**src/rtl/agc_gain_sequencer.sv**
```systemverilog
// AGC gain sequencer: applies saturating +/-1 gain steps on request, enforces an
// analog settling window after each step, and declares lock on oscillation,
// persistent saturation or step budget exhaustion.
module agc_gain_sequencer #(
    parameter int GAIN_W     = 5,
    parameter int GAIN_INIT  = 16,
    parameter int SETTLE_CYC = 4,
    parameter int REV_LIMIT  = 3,
    parameter int SAT_LIMIT  = 2,
    parameter int MAX_STEPS  = 24
) (
    input  logic              clk,
    input  logic              RESETn,
    input  logic              enable,
    input  logic              adjust,
    input  logic              up_dn,
    output logic [GAIN_W-1:0] gain_code,
    output logic              gain_update,
    output logic              settling,
    output logic              sat_hi,
    output logic              sat_lo,
    output logic              done,
    output logic [7:0]        step_count
);

    localparam int TMR_W = (SETTLE_CYC > 1) ? $clog2(SETTLE_CYC) : 1;
    localparam int REV_W = $clog2(REV_LIMIT + 1);
    localparam int SAT_W = $clog2(SAT_LIMIT + 1);

    localparam logic [GAIN_W-1:0] GAIN_MAX   = {GAIN_W{1'b1}};
    localparam logic [GAIN_W-1:0] GAIN_ZERO  = '0;
    localparam logic [GAIN_W-1:0] GAIN_ONE   = GAIN_W'(1);
    localparam logic [GAIN_W-1:0] GAIN_START = GAIN_W'(GAIN_INIT);
    localparam logic [TMR_W-1:0]  TMR_LOAD   = TMR_W'(SETTLE_CYC - 1);
    localparam logic [TMR_W-1:0]  TMR_ZERO   = '0;
    localparam logic [TMR_W-1:0]  TMR_ONE    = TMR_W'(1);
    localparam logic [REV_W-1:0]  REV_LIM    = REV_W'(REV_LIMIT);
    localparam logic [REV_W-1:0]  REV_ONE    = REV_W'(1);
    localparam logic [SAT_W-1:0]  SAT_LIM    = SAT_W'(SAT_LIMIT);
    localparam logic [SAT_W-1:0]  SAT_ONE    = SAT_W'(1);
    localparam logic [7:0]        STEP_LIM   = 8'(MAX_STEPS);

    typedef enum logic [1:0] {
        IDLE,
        WAIT,
        SETTLE,
        LOCKED
    } state_t;

    state_t            state,        state_nxt;
    logic [GAIN_W-1:0] gain_nxt;
    logic [7:0]        step_nxt;
    logic [REV_W-1:0]  rev_cnt,      rev_nxt;
    logic [SAT_W-1:0]  sat_cnt,      sat_nxt;
    logic [TMR_W-1:0]  timer,        timer_nxt;
    logic              last_dir,     last_dir_nxt;
    logic              last_dir_vld, last_dir_vld_nxt;
    logic              update_nxt;
    logic              step_blocked;

    always_ff @(posedge clk or negedge RESETn) begin
        if (!RESETn) begin
            state        <= IDLE;
            gain_code    <= GAIN_START;
            step_count   <= '0;
            rev_cnt      <= '0;
            sat_cnt      <= '0;
            timer        <= '0;
            last_dir     <= 1'b0;
            last_dir_vld <= 1'b0;
            gain_update  <= 1'b0;
            sat_hi       <= (GAIN_START == GAIN_MAX);
            sat_lo       <= (GAIN_START == GAIN_ZERO);
        end else begin
            state        <= state_nxt;
            gain_code    <= gain_nxt;
            step_count   <= step_nxt;
            rev_cnt      <= rev_nxt;
            sat_cnt      <= sat_nxt;
            timer        <= timer_nxt;
            last_dir     <= last_dir_nxt;
            last_dir_vld <= last_dir_vld_nxt;
            gain_update  <= update_nxt;
            sat_hi       <= (gain_nxt == GAIN_MAX);
            sat_lo       <= (gain_nxt == GAIN_ZERO);
        end
    end

    // A request is blocked when the step would wrap the gain code.
    assign step_blocked = up_dn ? (gain_code == GAIN_MAX) : (gain_code == GAIN_ZERO);

    always_comb begin
        state_nxt        = state;
        gain_nxt         = gain_code;
        step_nxt         = step_count;
        rev_nxt          = rev_cnt;
        sat_nxt          = sat_cnt;
        timer_nxt        = timer;
        last_dir_nxt     = last_dir;
        last_dir_vld_nxt = last_dir_vld;
        update_nxt       = 1'b0;

        if (!enable) begin
            state_nxt = IDLE;
        end else begin
            case (state)
                IDLE: begin
                    state_nxt        = WAIT;
                    gain_nxt         = GAIN_START;
                    step_nxt         = '0;
                    rev_nxt          = '0;
                    sat_nxt          = '0;
                    last_dir_vld_nxt = 1'b0;
                end
                WAIT: begin
                    if (adjust) begin
                        if (step_blocked) begin
                            if (sat_cnt != SAT_LIM) begin
                                sat_nxt = sat_cnt + SAT_ONE;
                            end
                            if (sat_nxt == SAT_LIM) begin
                                state_nxt = LOCKED;
                            end
                        end else begin
                            gain_nxt = up_dn ? (gain_code + GAIN_ONE) : (gain_code - GAIN_ONE);
                            if (step_count != 8'hFF) begin
                                step_nxt = step_count + 8'd1;
                            end
                            sat_nxt = '0;
                            // Only a change of direction against a known previous step counts.
                            if (last_dir_vld && (up_dn != last_dir) && (rev_cnt != REV_LIM)) begin
                                rev_nxt = rev_cnt + REV_ONE;
                            end
                            last_dir_nxt     = up_dn;
                            last_dir_vld_nxt = 1'b1;
                            timer_nxt        = TMR_LOAD;
                            update_nxt       = 1'b1;
                            state_nxt        = SETTLE;
                        end
                    end
                end
                SETTLE: begin
                    if (timer == TMR_ZERO) begin
                        if ((rev_cnt >= REV_LIM) || (step_count >= STEP_LIM)) begin
                            state_nxt = LOCKED;
                        end else begin
                            state_nxt = WAIT;
                        end
                    end else begin
                        timer_nxt = timer - TMR_ONE;
                    end
                end
                LOCKED: begin
                    state_nxt = LOCKED;
                end
                default: begin
                    state_nxt = IDLE;
                end
            endcase
        end
    end

    assign settling = (state == SETTLE);
    assign done     = (state == LOCKED);

endmodule

```
**config.mk**
```make
export PLATFORM = asap7
export DESIGN_NAME = agc_gain_sequencer
export DESIGN_NICKNAME = d
export VERILOG_FILES = /design/src/rtl/agc_gain_sequencer.sv
export SDC_FILE = /design/constraint.sdc
export NUM_CORES = 1
export LEC_CHECK = 0
export BUFFER_PORTS_ARGS = -buffer_cell BUFx2_ASAP7_75t_R
export CELL_PAD_IN_SITES_DETAIL_PLACEMENT = 0
export CELL_PAD_IN_SITES_GLOBAL_PLACEMENT = 2
export CORE_UTILIZATION = 25
export CORNER = BC
export DETAILED_ROUTE_END_ITERATION = 8
export PLACE_DENSITY_LB_ADDON = 0.12
export SETUP_SLACK_MARGIN = 5.0
export SKIP_CTS_REPAIR_TIMING = 1
export SYNTH_ARGS = -nofsm -noshare
export SYNTH_HDL_FRONTEND = slang
export SYNTH_SLANG_ARGS = --single-unit
```
**constraint.sdc**
```tcl
# times in ps, capacitances in fF
create_clock -name clk -period 560 [get_ports clk]
set_input_delay 28 -clock clk [delete_from_list [all_inputs] [get_ports clk]]
set_output_delay 28 -clock clk [all_outputs]
set_load 1 [all_outputs]
```
==> results of run 1 <==
-- final cells by class --
class	count	area [um^2]	share of cell area (%)
clock buffer	3	0.219	0.765
clock inverter	1	0.0729	0.255
inverter	34	1.68	5.86
multi-input combinational	108	11.9	41.5
sequential	26	9.86	34.5
tap	72	2.10	7.34
tie	26	1.14	3.98
timing repair buffer	23	1.68	5.86
-- path summary, 6_finish.rpt --
path	start	end	slack (ps)	cells past startpoint
worst max-delay path	gain_code[0]$_DFF_PN0_	sat_hi$_DFF_PN0_	314	7
worst min-delay path	enable	state[1]$_DFFE_PN0P_	3	2
worst max register to register	gain_code[0]$_DFF_PN0_	sat_hi$_DFF_PN0_	314	7
worst min register to register	rev_cnt[1]$_DFFE_PN0P_	rev_cnt[1]$_DFFE_PN0P_	42	1
max in group asynchronous	RESETn	gain_code[4]$_DFF_PN1_	506	2
min in group asynchronous	RESETn	timer[1]$_DFFE_PN0P_	6	2
-- per-stage QoR --
stage | area (um^2) | total power (uW)
finish | 28.6 | 236
global route | 28.6 | 246
global placement | 28.2 | 208
detailed placement | 28.2 | 206
CTS | 28.5 | 238
floorplan | 25.4 | 192
-- registers in the layout, summed over array words and instances (netlist names) --
name and flops:
timer 2, last_dir_vld 1, sat_cnt 2, gain_code 5, rev_cnt 2, step_count 8, state 2, gain_update 1
sat_lo 1, last_dir 1, sat_hi 1
-- power by group --
part	switching (uW)	internal [uW]
Sequential	21.7	72.9
Combinational	54.8	54.2
Clock	23.7	8.49
Total	100	136
-- routing by layer --
metal,wire (um),GRT usage [%]
M3,238,8.94
M4,25,1.22
M7,0,0
M2,221,10.8
M5,16,1.36
M6,0,0
-- cell usage in the layout, fill, tap and decap left out, types with 4 or more instances in the layout --
cell type	synthesis	layout
AND3x1	4	4
OAI21x1	4	4
OR4x1	4	4
OR3x1	7	7
INVx1	27	27
AO21x1	11	11
AND4x1	4	4
NAND2x1	8	8
TIEHIx1	1	26
AOI21x1	10	10
NOR2x1	10	10
OA21x2	7	7
AND5x1	4	4
BUFx2	1	26
DFFASRHQNx1	26	26
AND2x2	7	7
INVx2	4	4
-- cells by family after synthesis --
logic type	Yosys count	share of synthesized area (%)
other	1	0.180
XOR/XNOR	4	2.64
buffers and inverters	40	10.3
AO/OA/AOI/OAI	45	20.7
flip-flops	26	40.6
AND/OR/NAND/NOR	59	25.5
==> results.py, run 1 <==
metrics = {
    "setup_path": {
        "required_ps": 588,
        "path_common_cell": "AND5x2",
        "endpoint_kind": "flop",
        "criticalPathCategory": "reg2reg",
        "crit_arrival_ps": 274,
        "startpoint_type": "flop",
        "cpMaxStageDelayCell": "DFFASRHQNx1",
        "cp.buffers_inverters": 1,
        "cpPeakStageDelay_ps": 70,
        "path_cells": "NOR2x2 > AND5x2 > OR2x6 > AO21x1 > AOI21x1 > INVx4 > AND5x2",
        "cp_top_family": "simple AND/OR/NAND/NOR gates",
        "cp_max_fo": 10,
    },
    "final_layout": {
        "stdcell_count": 293,
        "final_nets": 227,
        "syn_to_final_growth_pct": 17.8,
        "diodes": 0,
        "final_core_util_pct": 29.9,
        "drive_gt1_share_pct": 30.8,
        "fill_cells": 504,
    },
    "logic_synthesis": {
        "synth.avg_cell_area_um2": 0.139,
        "synth_top_area_share_pct": 40.6,
        "postSynthCellCount": 175,
        "synthTopCellsByCount": "INVx1 (27), DFFASRHQNx1 (26), AO21x1 (11)",
        "yosysSeqAreaShare_pct": 40.6,
        "synth_area_leaders": "DFFASRHQNx1 (41%), INVx1 (4.9%), AOI21x1 (4.8%)",
        "ys_warn_count": 1,
        "synthesis.area_um2": 24.3,
        "ys_types": 43,
        "ys_ff_latch": 26,
        "synth_flop_cell": "DFFASRHQNx1",
        "synth_most_common_cell": "INVx1",
        "synth_area_leader_cell": "DFFASRHQNx1",
        "ys_async_sr_fraction_pct": 100,
    },
    "clock_tree": {
        "cts.sinks": 26,
        "cts_buffers": 3,
        "insertion_delay_ps": 40,
        "cts_root_buf": "BUFx2",
        "htree_num_levels": 1,
        "cts_tree": "done",
        "clockBufferDepth": 2,
        "clk_pin_slew_ps": 34,
    },
    "place": {
        "post-place-ws_ps": 319,
        "portBuffers": 22,
        "place_inst": 288,
        "gp_congestion": 0.515,
        "dp_hpwl_um": 385,
    },
    "floorplan": {
        "dieArea_um2": 141,
        "die_w_um": 11.9,
        "pin_count": 23,
        "initial_utilization_pct": 25.4,
        "core_um2": 95.5,
        "die_h_um": 11.9,
        "placementRows": 36,
    },
    "timing": {
        "fin_tns_setup_ps": 0,
        "fin_skew_ps": 4.72,
        "setup_slack_ps": 314,
        "relSlewSlack_pct": 69.2,
        "hold_viol": 0,
        "fmax_mhz": 4070,
        "fin_crit_ps": 246,
        "holdWs_ps": 2.80,
        "drv_slew": 0,
        "period_share_pct": 43.9,
        "worstMarginPinSlew_ps": 98.7,
        "setup_violations": 0,
        "rsz0062_at_grt": "no",
    },
    "pwr": {
        "power.leakage_uw": 0.0133,
        "power_density_nw_per_um2": 8240,
        "worst_ir_drop_vdd_mv": 1.31,
    },
    "global_routing": {
        "track_usage_pct": 4.56,
        "grt_pass1_vias": 1565,
        "grt_pass1_wl_um": 801,
        "grt_max_degree": 27,
        "grt.overflow.total": 0,
    },
    "drt": {
        "wirelength_um": 501,
        "drtIter0Drc": 24,
        "ant_nets": 0,
        "firstDrtPassIters": 2,
        "vias_per_cell": 5.76,
        "wl_per_cell_um": 1.71,
        "route.vias.total": 1687,
        "drt_drc_violations_left": 0,
    },
    "worst_hold_path": {
        "min_path_type": "in2reg",
    },
    "outcome": {
        "outcome": "finished clean",
    },
    "flow_run": {
        "maxCapViolations": 0,
    },
}
(Power assumes the default switching activity.)
==> run 2, diff against run 1 <==
==> constraint.sdc (replaced) <==
# times in ps, capacitances in fF
create_clock -name clk -period 254 [get_ports clk]
set_input_delay 12.7 -clock clk [delete_from_list [all_inputs] [get_ports clk]]
set_output_delay 12.7 -clock clk [all_outputs]
set_load 1 [all_outputs]
==> results.py, run 2 (same netlist as run 1, synthesis figures left out) <==
metrics = {
    "floorplan": {
        "initial_utilization_pct": 25.4,
        "pin_count": 23,
        "core_um2": 95.5,
        "die_h_um": 11.9,
        "placementRows": 36,
        "dieArea_um2": 141,
        "die_w_um": 11.9,
    },
    "drt": {
        "wl_m4_um": 22,
        "drtIter0Drc": 23,
        "ant_nets": 0,
        "wirelength_um": 511,
        "wl_per_cell_um": 1.68,
        "route.vias.total": 1682,
        "drt_drc_violations_left": 0,
        "vias_per_cell": 5.51,
        "firstDrtPassIters": 2,
        "dr_wl_m3_um": 246,
        "drt-m2-wl_um": 226,
    },
    "timing": {
        "fin_crit_ps": 242,
        "hold_viol": 0,
        "relSlewSlack_pct": 70.4,
        "period_share_pct": 95.2,
        "setup_slack_ps": 12.1,
        "rsz0062_at_grt": "no",
        "worstMarginPinSlew_ps": 94.7,
        "fmax_mhz": 4130,
        "fin_tns_setup_ps": 0,
        "setup_violations": 0,
        "holdWs_ps": 3.69,
        "drv_slew": 0,
        "fin_skew_ps": 4.79,
    },
    "final_layout": {
        "largest-register": "step_count",
        "final_nets": 239,
        "syn_to_final_growth_pct": 21.7,
        "final_common_cell": "BUFx2",
        "biggestRegsByFlops": "step_count (8), gain_code (5)",
        "fill_cells": 490,
        "largest_register_ffs": 8,
        "final_cell_mix": "BUFx2 (33), INVx1 (27), DFFASRHQNx1 (26), TIEHIx1 (26), AO21x1 (11)",
        "drive_gt1_share_pct": 34.3,
        "diodes": 0,
    },
    "place": {
        "gp_congestion": 0.531,
        "portBuffers": 22,
        "post-place-ws_ps": 18.2,
        "dp_hpwl_um": 394,
    },
    "setup_path": {
        "criticalPathCategory": "reg2reg",
        "rr_worst_depth": 7,
        "startpoint_type": "flop",
        "cp_max_fo": 10,
        "endpoint_kind": "flop",
        "required_ps": 280,
        "r2r_slack_ps": 12,
        "crit_arrival_ps": 268,
    },
    "global_routing": {
        "track_usage_pct": 4.45,
        "grt_max_degree": 27,
        "grt_pass1_vias": 1603,
        "grt.overflow.total": 0,
        "grt_pass1_wl_um": 788,
    },
    "pwr": {
        "power.leakage_uw": 0.0141,
        "worst_ir_drop_vdd_mv": 3.11,
        "power_density_nw_per_um2": 18000,
    },
    "clock_tree": {
        "cts.sinks": 26,
        "insertion_delay_ps": 40,
        "htree_num_levels": 1,
        "cts_root_buf": "BUFx2",
        "cts_tree": "done",
        "clockBufferDepth": 2,
        "clk_pin_slew_ps": 37,
        "cts_buffers": 3,
    },
    "outcome": {
        "outcome": "finished clean",
    },
    "worst_hold_path": {
        "holdPathStages": 3,
        "min_path_type": "in2reg",
    },
    "flow_run": {
        "maxCapViolations": 0,
    },
}
run 2: cell types whose count changed in the layout (fill, tap and decap cells not counted):
cell   delta
BUFx2     +7
BUFx3     +5
run 2: critical path, cell delays in order, from the launching register on:
cell         delay (ps)
DFFASRHQNx1          55
AND2x2               20
AND5x1               35
OR2x6                22
AO21x1               38
AOI21x1              20
INVx4                 8
AND5x2               29
run 2: final cells by class:
cell class                      count  area [um^2]  area share (%)
Inverter                           34         1.68            5.67
Multi-Input combinational cell    108         11.9            40.2
Tie cell                           26         1.14            3.85
Timing Repair Buffer               35         2.62            8.88
Tap cell                           72         2.10            7.10
Clock inverter                      1       0.0729           0.247
Sequential cell                    26         9.86            33.3
Clock buffer                        3        0.219           0.740
run 2: worst paths after layout:
check | startpoint | endpoint
setup reg to reg | gain_code[4]$_DFF_PN1_ | sat_hi$_DFF_PN0_
hold / removal | adjust | state[0]$_DFFE_PN0P_
setup / recovery | gain_code[4]$_DFF_PN1_ | sat_hi$_DFF_PN0_
hold reg to reg | rev_cnt[1]$_DFFE_PN0P_ | rev_cnt[1]$_DFFE_PN0P_
min in group asynchronous | RESETn | sat_cnt[1]$_DFFE_PN0P_
max in group asynchronous | RESETn | rev_cnt[0]$_DFFE_PN0P_
run 2: report_power, final:
group	total [uW]	internal, uW	switching [uW]
Sequential	198	161	37.3
Combinational	263	130	133
Clock	70.9	18.8	52.2
run 2: metrics by stage:
stage | utilization [%] | std cells | area, um^2 | power (uW)
after floorplan | - | 200 | 25.4 | 424
after global placement | 30.0 | 293 | 28.7 | 467
after detailed placement | 30.0 | 293 | 28.7 | 465
after CTS | 30.3 | 297 | 29.0 | 537
after global routing | 30.9 | 305 | 29.6 | 555
final | 30.9 | 305 | 29.6 | 532
run 2: layer usage:
metal,global-route usage [%],vias up,share of wire (%)
M7,0,-,0
M6,0,0,0
M5,1.05,0,2.9
M4,1.48,16,4.3
M3,8.98,51,48
M2,10.2,935,44
M1,-,680,-
==> run 3, diff against run 2 <==
--- a/config.mk
+++ b/config.mk
@@ -6,14 +6,17 @@
 export NUM_CORES = 1
 export LEC_CHECK = 0
 export BUFFER_PORTS_ARGS = -buffer_cell BUFx2_ASAP7_75t_R
+export CAP_MARGIN = 5
 export CELL_PAD_IN_SITES_DETAIL_PLACEMENT = 0
 export CELL_PAD_IN_SITES_GLOBAL_PLACEMENT = 2
 export CORE_UTILIZATION = 25
 export CORNER = BC
+export CTS_BUF_LIST = BUFx8_ASAP7_75t_R
 export DETAILED_ROUTE_END_ITERATION = 8
 export PLACE_DENSITY_LB_ADDON = 0.12
 export SETUP_SLACK_MARGIN = 5.0
 export SKIP_CTS_REPAIR_TIMING = 1
+export SLEW_MARGIN = 20
 export SYNTH_ARGS = -nofsm -noshare
 export SYNTH_HDL_FRONTEND = slang
 export SYNTH_SLANG_ARGS = --single-unit
==> results.py, run 3 (same netlist as run 1, synthesis figures left out) <==
metrics = {
    "final_layout": {
        "final_nets": 233,
        "syn_to_final_growth_pct": 21.2,
        "largest-register": "step_count",
        "drive_gt1_share_pct": 32.6,
        "diodes": 0,
        "final_area_um2": 29.4,
        "final_cell_mix": "INVx1 (27), DFFASRHQNx1 (26), TIEHIx1 (26)",
        "largest_register_ffs": 8,
        "biggestRegsByFlops": "step_count (8), gain_code (5)",
        "final_common_cell": "INVx1",
    },
    "clock_tree": {
        "cts_buffers": 3,
        "clockBufferDepth": 2,
        "cts_tree": "done",
        "cts_root_buf": "BUFx8",
        "clk_pin_slew_ps": 16,
        "htree_num_levels": 1,
        "insertion_delay_ps": 36,
        "cts.sinks": 26,
    },
    "drt": {
        "drt_drc_violations_left": 0,
        "vias_per_cell": 5.58,
        "wirelength_um": 503,
        "ant_nets": 0,
        "firstDrtPassIters": 3,
        "wl_per_cell_um": 1.68,
        "drtIter0Drc": 29,
        "route.vias.total": 1667,
    },
    "pwr": {
        "comb_power_share_pct": 45.9,
        "p_seq_share_pct": 34.9,
        "clockPowerShare_pct": 19.2,
        "power_density_nw_per_um2": 19300,
        "power.leakage_uw": 0.0142,
        "p_switching_uw": 224,
        "internal-power_uw": 345,
        "worst_ir_drop_vdd_mv": 3.88,
        "switching_share_pct": 39.3,
        "p_total_uw": 569,
    },
    "timing": {
        "drv_slew": 0,
        "setup_slack_ps": 14.6,
        "setup_violations": 0,
        "fin_tns_setup_ps": 0,
        "worstMarginPinSlew_ps": 95.1,
        "rsz0062_at_grt": "no",
        "period_share_pct": 94.2,
        "holdWs_ps": -1.31,
        "fin_crit_ps": 239,
        "fmax_mhz": 4180,
        "fin_skew_ps": 2.26,
        "relSlewSlack_pct": 70.3,
        "hold_viol": 4,
    },
    "worst_hold_path": {
        "min_path_type": "in2async",
    },
    "place": {
        "place_area_um2": 28.7,
        "dp_hpwl_um": 394,
        "portBuffers": 22,
        "post-place-ws_ps": 18.2,
        "gp_congestion": 0.531,
    },
    "setup_path": {
        "cpPeakStageDelay_ps": 51,
        "criticalPathCategory": "reg2reg",
        "required_ps": 276,
        "cp_max_fo": 10,
        "cp_top_family": "simple AND/OR/NAND/NOR gates",
        "crit_arrival_ps": 262,
        "cp.buffers_inverters": 1,
        "startpoint_type": "flop",
        "path_cells": "AND2x2 > AND5x1 > OR2x6 > AO21x1 > AOI21x1 > INVx4 > AND5x2",
        "cpMaxStageDelayCell": "DFFASRHQNx1",
        "endpoint_kind": "flop",
    },
    "floorplan": {
        "die_h_um": 11.9,
        "placementRows": 36,
        "pin_count": 23,
        "initial_utilization_pct": 25.4,
        "core_um2": 95.5,
        "die_w_um": 11.9,
        "dieArea_um2": 141,
    },
    "global_routing": {
        "grt.overflow.total": 0,
        "track_usage_pct": 4.48,
        "grt_max_degree": 27,
        "grt_pass1_vias": 1616,
        "grt_pass1_wl_um": 793,
    },
    "outcome": {
        "violations": "negative hold slack",
        "outcome": "finished with violations",
    },
    "flow_run": {
        "maxCapViolations": 0,
    },
}
-- run 3: changes by cell type in the layout (fill, tap and decap cells not counted) --
cell   before  now
BUFx2      33   24
BUFx8       0    3
-- run 3: power groups by stage --
stage | clock, uW | combinational, uW | sequential, uW
finish | 109 | 261 | 199
global route | 118 | 274 | 201
CTS | 114 | 263 | 200
detailed placement | 0 | 262 | 203
global placement | 0 | 264 | 203
floorplan | 0 | 229 | 194
-- run 3: layout make-up --
| class | instances | area (um^2) |
|---|---|---|
| fill | 490 | 66.1 |
| multi-input combinational | 108 | 11.9 |
| sequential | 26 | 9.86 |
| timing repair buffer | 29 | 2.19 |
| tap | 72 | 2.10 |
| inverter | 34 | 1.68 |
| tie | 26 | 1.14 |
| clock buffer | 3 | 0.525 |
| clock inverter | 1 | 0.0729 |
-- run 3: layer usage --
metal  GRT usage, %  part of all wire [%]  wire (um)  vias up
M7                0                     0          0        -
M6                0                     0          0        0
M5             1.14                   3.2         16        0
M4             1.48                   4.2         21       16
M3             8.92                    48        241       48
M2             10.3                    44        223      935
M1                -                     -          -      668
-- run 3: per-stage QoR --
| stage | instances | utilization [%] |
|---|---|---|
| 5_1_grt | 299 | 30.8 |
| 3_3_place_gp | 293 | 30.0 |
| 4_1_cts | 297 | 30.6 |
| 2_1_floorplan | 200 | - |
| 3_5_place_dp | 293 | 30.0 |
| 6_report | 299 | 30.8 |
-- run 3: worst reg2reg max path, delay by kind of cell, from the launching register on --
kind / cells / stage delay [ps]
flops: 1 / 51
buf+inv: 1 / 8
compound gates: 2 / 61
simple gates: 4 / 106
-- run 3: worst paths after layout --
path | start | to | slack [ps] | cells past startpoint
hold / removal | RESETn | timer[0]$_DFFE_PN0P_ | -1 | 2
setup reg to reg | gain_code[4]$_DFF_PN1_ | sat_hi$_DFF_PN0_ | 15 | 7
max in group asynchronous | RESETn | gain_code[4]$_DFF_PN1_ | 213 | 2
hold reg to reg | rev_cnt[1]$_DFFE_PN0P_ | rev_cnt[1]$_DFFE_PN0P_ | 42 | 1
setup / recovery | gain_code[4]$_DFF_PN1_ | sat_hi$_DFF_PN0_ | 15 | 7
min in group clk | enable | state[1]$_DFFE_PN0P_ | 4 | 3
